`src/rtl/hf_pkg.sv`:
```
`default_nettype none
// ============================================================================
//  hf_pkg
//  Shared types and constants for the history-file writeback path.
//  Revision: 1.0
// ============================================================================
package hf_pkg;

    localparam int XLEN_DEF = 32;
    localparam logic [XLEN_DEF-1:0] EXC_NONE = '0;

    // Field slots of a writeback record; bit offset of a field is slot*XLEN
    localparam int HF_FLD_PC   = 0;
    localparam int HF_FLD_EXC  = 1;
    localparam int HF_FLD_MISS = 2;
    localparam int HF_NUM_FLD  = 3;

    typedef enum logic [1:0] {
        ST_RUN   = 2'd0,
        ST_BLOCK = 2'd1,
        ST_FLUSH = 2'd2
    } hf_state_e;

    function automatic int unsigned rr_wrap_inc(input int unsigned idx,
                                                input int unsigned n);
        return (idx + 1 >= n) ? 0 : idx + 1;
    endfunction

endpackage
`default_nettype wire

```
`src/rtl/rr_arbiter.sv`:
```
`default_nettype none
// ============================================================================
//  rr_arbiter
//  Combinational round-robin pick: first request at or after ptr_i, wrapping.
//  Revision: 1.0
// ============================================================================
module rr_arbiter #(
    parameter  int N  = 3,
    localparam int IW = $clog2(N)
) (
    input  logic [N-1:0]  req_i,
    input  logic [IW-1:0] ptr_i,
    output logic [N-1:0]  grant_o,
    output logic [IW-1:0] idx_o,
    output logic          any_o
);

    int j;

    always_comb begin
        grant_o = '0;
        idx_o   = '0;
        any_o   = 1'b0;
        j       = 0;
        for (int k = 0; k < N; k++) begin
            j = int'(ptr_i) + k;
            if (j >= N) begin
                j = j - N;
            end
            if (!any_o && req_i[j[IW-1:0]]) begin
                any_o              = 1'b1;
                idx_o              = j[IW-1:0];
                grant_o[j[IW-1:0]] = 1'b1;
            end
        end
    end

endmodule
`default_nettype wire

```
`src/rtl/hf_wb_arbiter.sv`:
```
`default_nettype none
// ============================================================================
//  hf_wb_arbiter
//  Round-robin writeback arbiter feeding the history file's completion port.
//  Revision: 1.0
// ============================================================================
module hf_wb_arbiter
    import hf_pkg::*;
#(
    parameter  int N_REQ = 3,
    parameter  int XLEN  = XLEN_DEF,
    localparam int IW    = $clog2(N_REQ)
) (
    input  logic                  clk_i,
    input  logic                  rsn_i,
    input  logic [N_REQ-1:0]      req_valid_i,
    output logic [N_REQ-1:0]      req_ready_o,
    input  logic [N_REQ*XLEN-1:0] req_pc_i,
    input  logic [N_REQ*XLEN-1:0] req_exc_i,
    input  logic [N_REQ*XLEN-1:0] req_miss_addr_i,
    input  logic                  hf_busy_i,
    input  logic                  kill_i,
    output logic                  wb_valid_o,
    output logic [XLEN-1:0]       wb_pc_o,
    output logic [XLEN-1:0]       wb_exc_o,
    output logic [XLEN-1:0]       wb_miss_addr_o,
    output logic [IW-1:0]         wb_src_o
);

    hf_state_e                 state_q, state_d;
    logic [IW-1:0]             rr_ptr_q, rr_ptr_d;
    logic                      wb_valid_q, wb_valid_d;
    logic [XLEN-1:0]           wb_pc_q, wb_pc_d;
    logic [XLEN-1:0]           wb_exc_q, wb_exc_d;
    logic [XLEN-1:0]           wb_miss_q, wb_miss_d;
    logic [IW-1:0]             wb_src_q, wb_src_d;

    logic [N_REQ-1:0]          arb_grant;
    logic [IW-1:0]             arb_idx;
    logic                      arb_any;
    logic                      grant_en;
    logic                      xfer;
    logic [HF_NUM_FLD*XLEN-1:0] sel_rec;

    rr_arbiter #(.N(N_REQ)) u_rr (
        .req_i   (req_valid_i),
        .ptr_i   (rr_ptr_q),
        .grant_o (arb_grant),
        .idx_o   (arb_idx),
        .any_o   (arb_any)
    );

    // Ready is held low while reset is asserted so no source sees a handshake.
    assign grant_en    = rsn_i && (state_q == ST_RUN) && !hf_busy_i && !kill_i;
    assign xfer        = grant_en && arb_any;
    assign req_ready_o = grant_en ? arb_grant : '0;

    always_comb begin
        sel_rec = '0;
        for (int i = 0; i < N_REQ; i++) begin
            if (arb_grant[i]) begin
                sel_rec[HF_FLD_PC*XLEN   +: XLEN] |= req_pc_i[i*XLEN +: XLEN];
                sel_rec[HF_FLD_EXC*XLEN  +: XLEN] |= req_exc_i[i*XLEN +: XLEN];
                sel_rec[HF_FLD_MISS*XLEN +: XLEN] |= req_miss_addr_i[i*XLEN +: XLEN];
            end
        end
    end

    always_comb begin
        rr_ptr_d   = rr_ptr_q;
        wb_valid_d = xfer;
        wb_pc_d    = wb_pc_q;
        wb_exc_d   = wb_exc_q;
        wb_miss_d  = wb_miss_q;
        wb_src_d   = wb_src_q;

        // Kill outranks busy; FLUSH and BLOCK both fall back through the same rule.
        if (kill_i) begin
            state_d = ST_FLUSH;
        end else if (hf_busy_i) begin
            state_d = ST_BLOCK;
        end else begin
            state_d = ST_RUN;
        end

        if (xfer) begin
            wb_pc_d   = sel_rec[HF_FLD_PC*XLEN   +: XLEN];
            wb_exc_d  = sel_rec[HF_FLD_EXC*XLEN  +: XLEN];
            wb_miss_d = sel_rec[HF_FLD_MISS*XLEN +: XLEN];
            wb_src_d  = arb_idx;
            rr_ptr_d  = IW'(rr_wrap_inc(32'(arb_idx), 32'(N_REQ)));
        end
    end

    always_ff @(posedge clk_i or negedge rsn_i) begin
        if (!rsn_i) begin
            state_q    <= ST_RUN;
            rr_ptr_q   <= '0;
            wb_valid_q <= 1'b0;
            wb_pc_q    <= '0;
            wb_exc_q   <= XLEN'(EXC_NONE);
            wb_miss_q  <= '0;
            wb_src_q   <= '0;
        end else begin
            state_q    <= state_d;
            rr_ptr_q   <= rr_ptr_d;
            wb_valid_q <= wb_valid_d;
            wb_pc_q    <= wb_pc_d;
            wb_exc_q   <= wb_exc_d;
            wb_miss_q  <= wb_miss_d;
            wb_src_q   <= wb_src_d;
        end
    end

    assign wb_valid_o     = wb_valid_q;
    assign wb_pc_o        = wb_pc_q;
    assign wb_exc_o       = wb_exc_q;
    assign wb_miss_addr_o = wb_miss_q;
    assign wb_src_o       = wb_src_q;

endmodule
`default_nettype wire

```
`config.mk`:
```
export PLATFORM = asap7
export DESIGN_NAME = hf_wb_arbiter
export DESIGN_NICKNAME = d
export VERILOG_FILES = /design/src/rtl/hf_pkg.sv /design/src/rtl/rr_arbiter.sv /design/src/rtl/hf_wb_arbiter.sv
export SDC_FILE = /design/constraint.sdc
export NUM_CORES = 1
export LEC_CHECK = 0
export ABC_AREA = 1
export BUFFER_PORTS_ARGS = -buffer_cell BUFx4_ASAP7_75t_R
export CAP_MARGIN = 40
export CORE_ASPECT_RATIO = 0.8
export CORE_MARGIN = 1
export CORE_UTILIZATION = 51
export CORNER = BC
export CTS_CLUSTER_SIZE = 40
export DETAILED_ROUTE_END_ITERATION = 10
export PLACE_DENSITY = 0.93
export SYNTH_ARGS = -nofsm -noshare
export SYNTH_HDL_FRONTEND = slang
export SYNTH_SLANG_ARGS = --single-unit
```
`constraint.sdc`:
```
# times in ps, capacitances in fF
create_clock -name clk_i -period 300 [get_ports clk_i]
set_input_delay 15 -clock clk_i [delete_from_list [all_inputs] [get_ports clk_i]]
set_output_delay 15 -clock clk_i [all_outputs]
set_load 5 [all_outputs]
```
* After elaboration in Yosys (flattened, before gate mapping)
Cells that the tools add are included.
W data, S select, Z words.
** Storage, ports and cells
- Flip-flop bits (word level) :: 103
** Cells by class
- Add/sub/neg operators :: 6
- Order comparisons :: 10
- Multiplexer cells :: 31
- Bitwise operators :: 8
- Reductions and logical operators :: 14
** Operators with widths (number)
- $mux W96 :: 3
- $or A32 B32 Y32 :: 6
- $mux W2 :: 8
- $mux W3 :: 4
- $mux W1 :: 10
- $ge A3 B2 Y1 const B :: 3
- $logic_and A1 B1 Y1 :: 9
- $lt A2 B3 Y1 const B :: 3
- $add A2 B1 Y3 const B :: 2
- $bmux W1 S2 :: 3
- $demux W1 S2 :: 3
- $ge A2 B1 Y1 const B :: 3
- $or A3 B3 Y3 :: 2
- $logic_not A1 Y1 :: 4
- $sub A2 B1 Y2 const B :: 2
- $add A2 B2 Y3 const B :: 1
- $ge A2 B2 Y1 const B :: 1
- $logic_not A2 Y1 :: 1
- $sub A2 B2 Y2 const B :: 1

* Logic depth before layout (Yosys ltp)
Gate-level depths: netlist (run 1).
- Depth in word-level cells :: 16
- Gate-level depth with buffers :: 13

* Modules after synthesis
A second synthesis (run 1) with hierarchy kept.
** Unflattened totals
- Cells, all modules :: 1005
- Area total of the unflattened synthesis :: 136.615 um2
** By module, submodules not included
- hf_wb_arbiter :: times used 1, cells each 970, area an instance 133.276 um2
- rr_arbiter :: times used 1, cells each 35, area an instance 3.339 um2

* Worst setup path after synthesis (run 1)
Ideal clock, no wire load.
- Kind :: register to output
- From :: reg wb_src_o[0] (netlist name)
- To :: out req_ready_o[1]
- Data arrival time :: 219.9 ps
- Data required time :: 285.0 ps
- Slack :: 65.1 ps
- Stages on the path, launching flop included :: 12
- Buffers on the path :: 3
- Path through :: DFFASRHQNx1 -> BUFx6f -> XOR2x2 -> INVx1 -> NAND2x1 -> NAND2x1 -> NOR2x1 -> AOI21x1 -> BUFx3 -> BUFx6f -> NAND2x1 -> AND2x2
** RTL lines
- end, declared :: line hf_wb_arbiter.sv:17 : output logic [N_REQ-1:0] req_ready_o,

* Worst setup path after layout (run 1)
- From :: reg rr_ptr_q[0]
- To :: out req_ready_o[0]
** Between the ends
- Word-level cells in the longest chain between the ends :: 12
** RTL lines
- start, declared :: line hf_wb_arbiter.sv:31 : logic [IW-1:0] rr_ptr_q, rr_ptr_d;
- start signal, assigned :: line hf_wb_arbiter.sv:106 : rr_ptr_q <= rr_ptr_d;
- $add A2 B1 Y3 (tied with other cells) :: line rr_arbiter.sv:26 : j = int'(ptr_i) + k;
- $ge A3 B2 Y1 (tied with other cells) :: line rr_arbiter.sv:27 : if (j >= N) begin
- $mux W2 (tied with other cells) :: line rr_arbiter.sv:27
- $lt A2 B3 Y1 (implied by the code) (tied with other cells) :: line rr_arbiter.sv:33 : grant_o[j[IW-1:0]] = 1'b1;
- $logic_and A1 B1 Y1 (implied by the code) (tied with other cells) :: line rr_arbiter.sv:33
- $mux W1 (implied by the code) (tied with other cells) :: line rr_arbiter.sv:33
- $demux W1 S2 (tied with other cells) :: line rr_arbiter.sv:33
- $or A3 B3 Y3 (no source line) / $mux W1 (equally long branches)
- $mux W3 / $logic_not A1 Y1 (equally long branches) :: line rr_arbiter.sv:30 : if (!any_o && req_i[j[IW-1:0]]) begin
- $or A3 B3 Y3 (no source line) / $logic_and A1 B1 Y1 (equally long branches)
- $mux W3 * :: line rr_arbiter.sv:30
- $mux W3 * :: line hf_wb_arbiter.sv:56 : assign req_ready_o = grant_en ? arb_grant : '0;
Mark *: on every way between the ends. The rest lies on a longest branch, timed or not. The select of a mux whose other input is x is not followed.

==> results of run 1 <==
[where the power goes]
part	switching (mW)	internal [mW]	leakage [nW]	total, mW
sequential	0.0839	0.834	11.3	0.918
clock	0.194	0.144	1.62	0.338
combinational	1.75	1.54	94.7	3.29
[kinds of logic after synthesis]
kind of cell	Yosys count	share of synthesized area
buffers and inverters	376	0.1595
AOI/OAI and AO/OA	391	0.3688
other	1	0.0003544
DFF	102	0.3133
and+or+nand+nor	219	0.1569
xor gates and xnor gates	1	0.001299
[through the flow]
stage,power (mW),cell area (sq um),utilization
2_1_floorplan,3.010,127.9,-
3_3_place_gp,3.744,168.9,0.7077
3_5_place_dp,3.784,168.9,0.7077
4_1_cts,4.459,193.1,0.8089
5_1_grt,4.675,194.0,0.8128
6_report,4.547,194.0,0.8128
[sequential cells by signal, indices dropped and copies added, names as in the netlist]
| signal | flops |
|---|---|
| wb_miss_addr_o | 32 |
| wb_src_o | 2 |
| state_q | 2 |
| rr_ptr_q | 1 |
| wb_exc_o | 32 |
| wb_valid_o | 1 |
| wb_pc_o | 32 |
[area by class of cell]
class,count,area [sq um],share of cell area
timing repair buffer,732,67.61,0.3485
sequential,102,38.67,0.1993
inverter,300,13.19,0.06801
multi-input combinational,611,65.13,0.3357
clock buffer,12,1.560,0.008042
tap,102,2.974,0.01533
clock inverter,4,0.4082,0.002104
tie,102,4.461,0.02300
[critical path: cells and delay by family, from the launching register on]
kind	cells	cell delay [ps]
AOI/OAI and AO/OA	1	17
DFF	1	57
and+or+nand+nor	7	86
buffers and inverters	3	65
[cell usage in the layout, fill, tap and decap left out, types with 2 or more instances in the layout]
master,n
AOI21x1,290
AND2x2,99
AND5x1,2
OAI21x1,96
BUFx16f,2
BUFx3,18
INVx1,297
BUFx12,2
TIEHIx1,102
BUFx6f,16
BUFx4,405
BUFx2,297
INVx5,4
NAND2x1,104
DFFASRHQNx1,102
NOR2x1,8
AO21x1,3
OR5x2,2
BUFx24,2
INVx3,2
[routing by layer]
metal | wire [um] | part of all wire | GRT usage | vias to the layer above
M2 | 1185 | 0.28 | 0.3321 | 6570
M3 | 2031 | 0.48 | 0.3496 | 1244
M6 | 0 | 0 | 0 | 0
M5 | 294 | 0.070 | 0.06005 | 0
M4 | 684 | 0.16 | 0.07283 | 279
M7 | 0 | 0 | 0 | -
M1 | - | - | - | 4738
[final timing paths]
| check | from | end | cells past startpoint |
|---|---|---|---|
| max | rr_ptr_q[0] | req_ready_o[0] | 11 |
| min | req_pc_i[5] | wb_pc_o[5] | 6 |
| max reg2reg | wb_src_o[0] | wb_pc_o[7] | 14 |
| min reg2reg | wb_src_o[1] | wb_src_o[1] | 2 |
| max in group asynchronous | rsn_i | wb_pc_o[26] | 4 |
| min in group asynchronous | rsn_i | wb_exc_o[11] | 4 |
[what timing repair did]
action / in CTS / in global routing
endpoints found under the hold margin: 109 / 7
gates cloned: 1 / 1
hold buffers: 295 / 3
pin swaps: 2 / 13
resized for setup: 0 / 1
setup buffers: 4 / 6
endpoints found under the setup margin: 2 / 65
==> results.json, run 1 <==
{
  "crit_type": "reg -> out",
  "worst_slew_pin_slew_ps": 183.4,
  "hold_path_class": "in -> reg",
  "routed_via_density": 6.530,
  "syn_area_sq_um": 123.4,
  "leakage_nw": 107.7,
  "fin_crit_sh": 0.9842,
  "rsz0062_at_grt": "true",
  "crit_slowest_cell": "DFFASRHQNx1",
  "cpPeakStageDelay_ps": 57,
  "dr.pass1.iters": 4,
  "avgSynthCellArea_sq_um": 0.1132,
  "final.min_clock_period_ps": 295.2,
  "pin_count": 397,
  "drt_iter0_markers": 227,
  "drc": 0,
  "track_usage": 0.1666,
  "preCtsSetupSlack_ps": 33.83,
  "start_util": 0.5171,
  "fin_nets": 2153,
  "rows": 51,
  "die_height_um": 15.91,
  "synth_cells": 1090,
  "h-tree-depth": 3,
  "synth_most_common_cell": "INVx1",
  "synth_area_leaders": "DFFASRHQNx1 31%, AOI21x1 27%, INVx1 11%",
  "slew_viol_final": 0,
  "clock-sinks": 102,
  "vias": 12830,
  "first_global_vias": 12780,
  "status": "completed",
  "wl_um": 4196,
  "start_kind": "register",
  "relSlewSlack": 0.4268,
  "ant_nets": 0,
  "worst_ep_required_time_ps": 285,
  "wl_per_cell_um": 2.135,
  "overflow": 0,
  "cp.arrival_ps": 280,
  "core_area_sq_um": 238.7,
  "cts_tree": "built",
  "clk_pin_slew_ps": 24,
  "cts_buffers": 9,
  "synth_top_cell_by_area": "DFFASRHQNx1",
  "ys_seq_elements": 102,
  "finalSetupTns_ps": 0,
  "hold_slack_ps": 2.174,
  "die_w_um": 19.39,
  "finalHoldViolations": 0,
  "crit_path_end_kind": "output pin",
  "fill_cells": 889,
  "diodes": 0,
  "fp.dieArea_sq_um": 308.6,
  "clock.fmax_mhz": 3387,
  "setup_viol": 0,
  "fin_skew_ps": 3.851,
  "clk_path_buf_depth": 2,
  "ir_drop_mv": 7.800,
  "dp.cells": 1641,
  "async_reset_ff_frac": 1.000,
  "clkLatencyLatePin_ps": 51,
  "grt_pass1_wl_um": 6519,
  "crit_chain": "INVx2, NOR2x1, NAND2x1, NAND2x1, NOR2x1, NOR2x1, AOI21x1, BUFx24, NAND2x1, AND2x2, BUFx4",
  "yosysUniqueCellTypes": 25,
  "place_congestion": 0.5702,
  "port_buffers": 396,
  "cp_max_fo": 19,
  "yosysSeqAreaShare": 0.3133,
  "yosysTopAreaCellShare": 0.3133,
  "maxCapViolations": 0,
  "instances_no_fill": 1965,
  "synthFlopType": "DFFASRHQNx1",
  "hpwl_um": 2734,
  "synth_commonest_cells": "298 x INVx1, 290 x AOI21x1, 105 x NAND2x1",
  "powerDensity_nw_per_um2": 23440,
  "setup_ws_ps": 4.754,
  "root_buffer": "BUFx4",
  "grt_max_degree": 103,
  "drive_above_1_share": 0.4589,
  "area_growth_pct": 57.17,
  "ys_warn_count": 1,
  "r2r_setup_slack_ps": 12
}
Power figures use the tool's default switching activity.
==> run 2: changes to the inputs <==
- REMOVE_ABC_BUFFERS: unset -> 1
==> run 2 against run 1 <==
Compared with the run above:
- the flow now finishes with violations (negative hold slack)
- register-to-register slack worse by 3 ps
- routed wire length increased by 5.7%
- clock skew fell by 0.25 ps
- total power is 0.75% higher
- combinational power up 2%
==> results.json, run 2 (synthesis results as in run 1) <==
{
  "core_area_sq_um": 238.7,
  "rsz0062_at_grt": "true",
  "hold_slack_ps": -0.5812,
  "r2r_setup_slack_ps": 9,
  "clk_path_buf_depth": 2,
  "drc": 0,
  "wl_per_cell_um": 2.233,
  "cp.arrival_ps": 279,
  "start_util": 0.5171,
  "grt_pass1_wl_um": 6661,
  "diodes": 0,
  "leakage_nw": 110.7,
  "r2r_start": "wb_src_o[0]",
  "clk_pin_slew_ps": 30,
  "clkLatencyLatePin_ps": 50,
  "power_frac_seq": 0.200,
  "hold_depth": 6,
  "overflow": 0,
  "slew_viol_final": 0,
  "violations": "negative hold slack",
  "fin_skew_ps": 3.605,
  "clock.fmax_mhz": 3405,
  "grt_max_degree": 103,
  "first_global_vias": 12790,
  "ant_nets": 0,
  "wl_m3_um": 2151,
  "pin_count": 397,
  "final_common_cell": "BUFx4",
  "drt_iter0_markers": 255,
  "m2Wirelength_um": 1211,
  "finalSetupTns_ps": 0,
  "vias": 13240,
  "rows": 51,
  "h-tree-depth": 3,
  "track_usage": 0.1711,
  "place_congestion": 0.5846,
  "place_area_sq_um": 170.5,
  "cts_buffers": 9,
  "wl_m4_um": 798,
  "cp_max_fo": 18,
  "root_buffer": "BUFx4",
  "reg2reg_depth": 14,
  "worst_slew_pin_slew_ps": 178.8,
  "p_comb_frac": 0.729,
  "mostFrequentLayoutCells": "405 x BUFx4, 304 x BUFx2, 297 x INVx1",
  "cts_tree": "built",
  "finalHoldViolations": 1,
  "fin_crit_sh": 0.9789,
  "ir_drop_mv": 9.273,
  "port_buffers": 396,
  "worst_ep_required_time_ps": 285,
  "final.min_clock_period_ps": 293.7,
  "relSlewSlack": 0.4414,
  "netSwitchingFraction": 0.4486,
  "crit_type": "reg -> out",
  "wl_um": 4435,
  "switching_power_mw": 2.055,
  "drive_above_1_share": 0.4655,
  "hpwl_um": 2772,
  "hold-path-endpoint": "wb_miss_addr_o[31]",
  "worstHoldStart": "req_miss_addr_i[63]",
  "clock-sinks": 102,
  "powerDensity_nw_per_um2": 23310,
  "dr.pass1.iters": 4,
  "fin_area_sq_um": 196.6,
  "p_int_mw": 2.526,
  "die_w_um": 19.39,
  "status": "finished, violations left",
  "clock_power_share": 0.070,
  "area_growth_pct": 59.24,
  "routed_via_density": 6.666,
  "fp.dieArea_sq_um": 308.6,
  "die_height_um": 15.91,
  "hold_path_class": "in -> reg",
  "setup_viol": 0,
  "finalPower_mw": 4.581,
  "start_kind": "register",
  "fin_nets": 2174,
  "maxCapViolations": 0,
  "rr_endpoint": "wb_pc_o[21]",
  "crit_path_end_kind": "output pin"
}
==> run 2: per-layer routing <==
layer  share of wire  GRT usage
M2              0.27     0.3390
M3              0.49     0.3581
M4              0.18    0.08218
M5             0.061    0.05624
M6                 0          0
M7                 0          0
==> run 2: through the flow <==
| step | std cells | util | worst slack [ps] |
|---|---|---|---|
| floorplan | 1115 | - | -514.9 |
| global placement | 1654 | 0.7144 | 42.02 |
| detailed placement | 1654 | 0.7144 | 37.08 |
| CTS | 1974 | 0.8164 | -0.03028 |
| global route | 1986 | 0.8235 | -5.732 |
| finish | 1986 | 0.8235 | 6.342 |
==> run 2: layout make-up <==
cell class	count	area, sq um
Clock buffer	12	1.400
Fill cell	792	42.14
Clock inverter	4	0.6269
Sequential cell	102	38.67
Tie cell	102	4.461
Inverter	300	13.19
Multi-Input combinational cell	612	65.29
Tap cell	102	2.974
Timing Repair Buffer	752	69.94
==> run 2: power groups by stage <==
| stage | Clock (mW) | Combinational, mW | Sequential (mW) |
|---|---|---|---|
| after floorplan | 0 | 1.97 | 0.869 |
| after global placement | 0 | 2.84 | 0.928 |
| after global routing | 0.334 | 3.44 | 0.926 |
| final | 0.323 | 3.34 | 0.918 |
| after CTS | 0.321 | 3.21 | 0.912 |
| after detailed placement | 0 | 2.87 | 0.932 |
==> run 2: how the worst max path moves through the flow <==
stage | startpoint | end | slack [ps] | cells after the start
2_1_floorplan | state_q[0] | req_ready_o[1] | -515 | 4
3_3_place_gp | wb_src_o[0] | req_ready_o[0] | 42 | 10
3_5_place_dp | wb_src_o[0] | req_ready_o[0] | 37 | 10
4_1_cts | rr_ptr_q[0] | req_ready_o[0] | -0.03 | 11
5_1_grt | wb_src_o[0] | req_ready_o[0] | -6 | 12
6_report | rr_ptr_q[0] | req_ready_o[0] | 6 | 11
==> run 2: worst max-delay path, stage by stage (launching register included) <==
cell,delay (ps)
DFFASRHQNx1,56
INVx2,18
NAND2x1,12
NOR2x1,14
NOR2x1,11
NAND2x1,10
NOR2x1,13
AOI21x1,19
BUFx24,25
NAND2x2,8
AND2x2,17
BUFx4,22
==> run 2: repair_timing <==
action                                 4_1_cts  5_1_grt
pin swaps                                    1        2
hold buffers                               298        5
cloned                                       0        2
setup buffers                                6        5
endpoints found under the hold margin      117       19
resized for setup                            0        6
setup endpoints to repair                    3       10
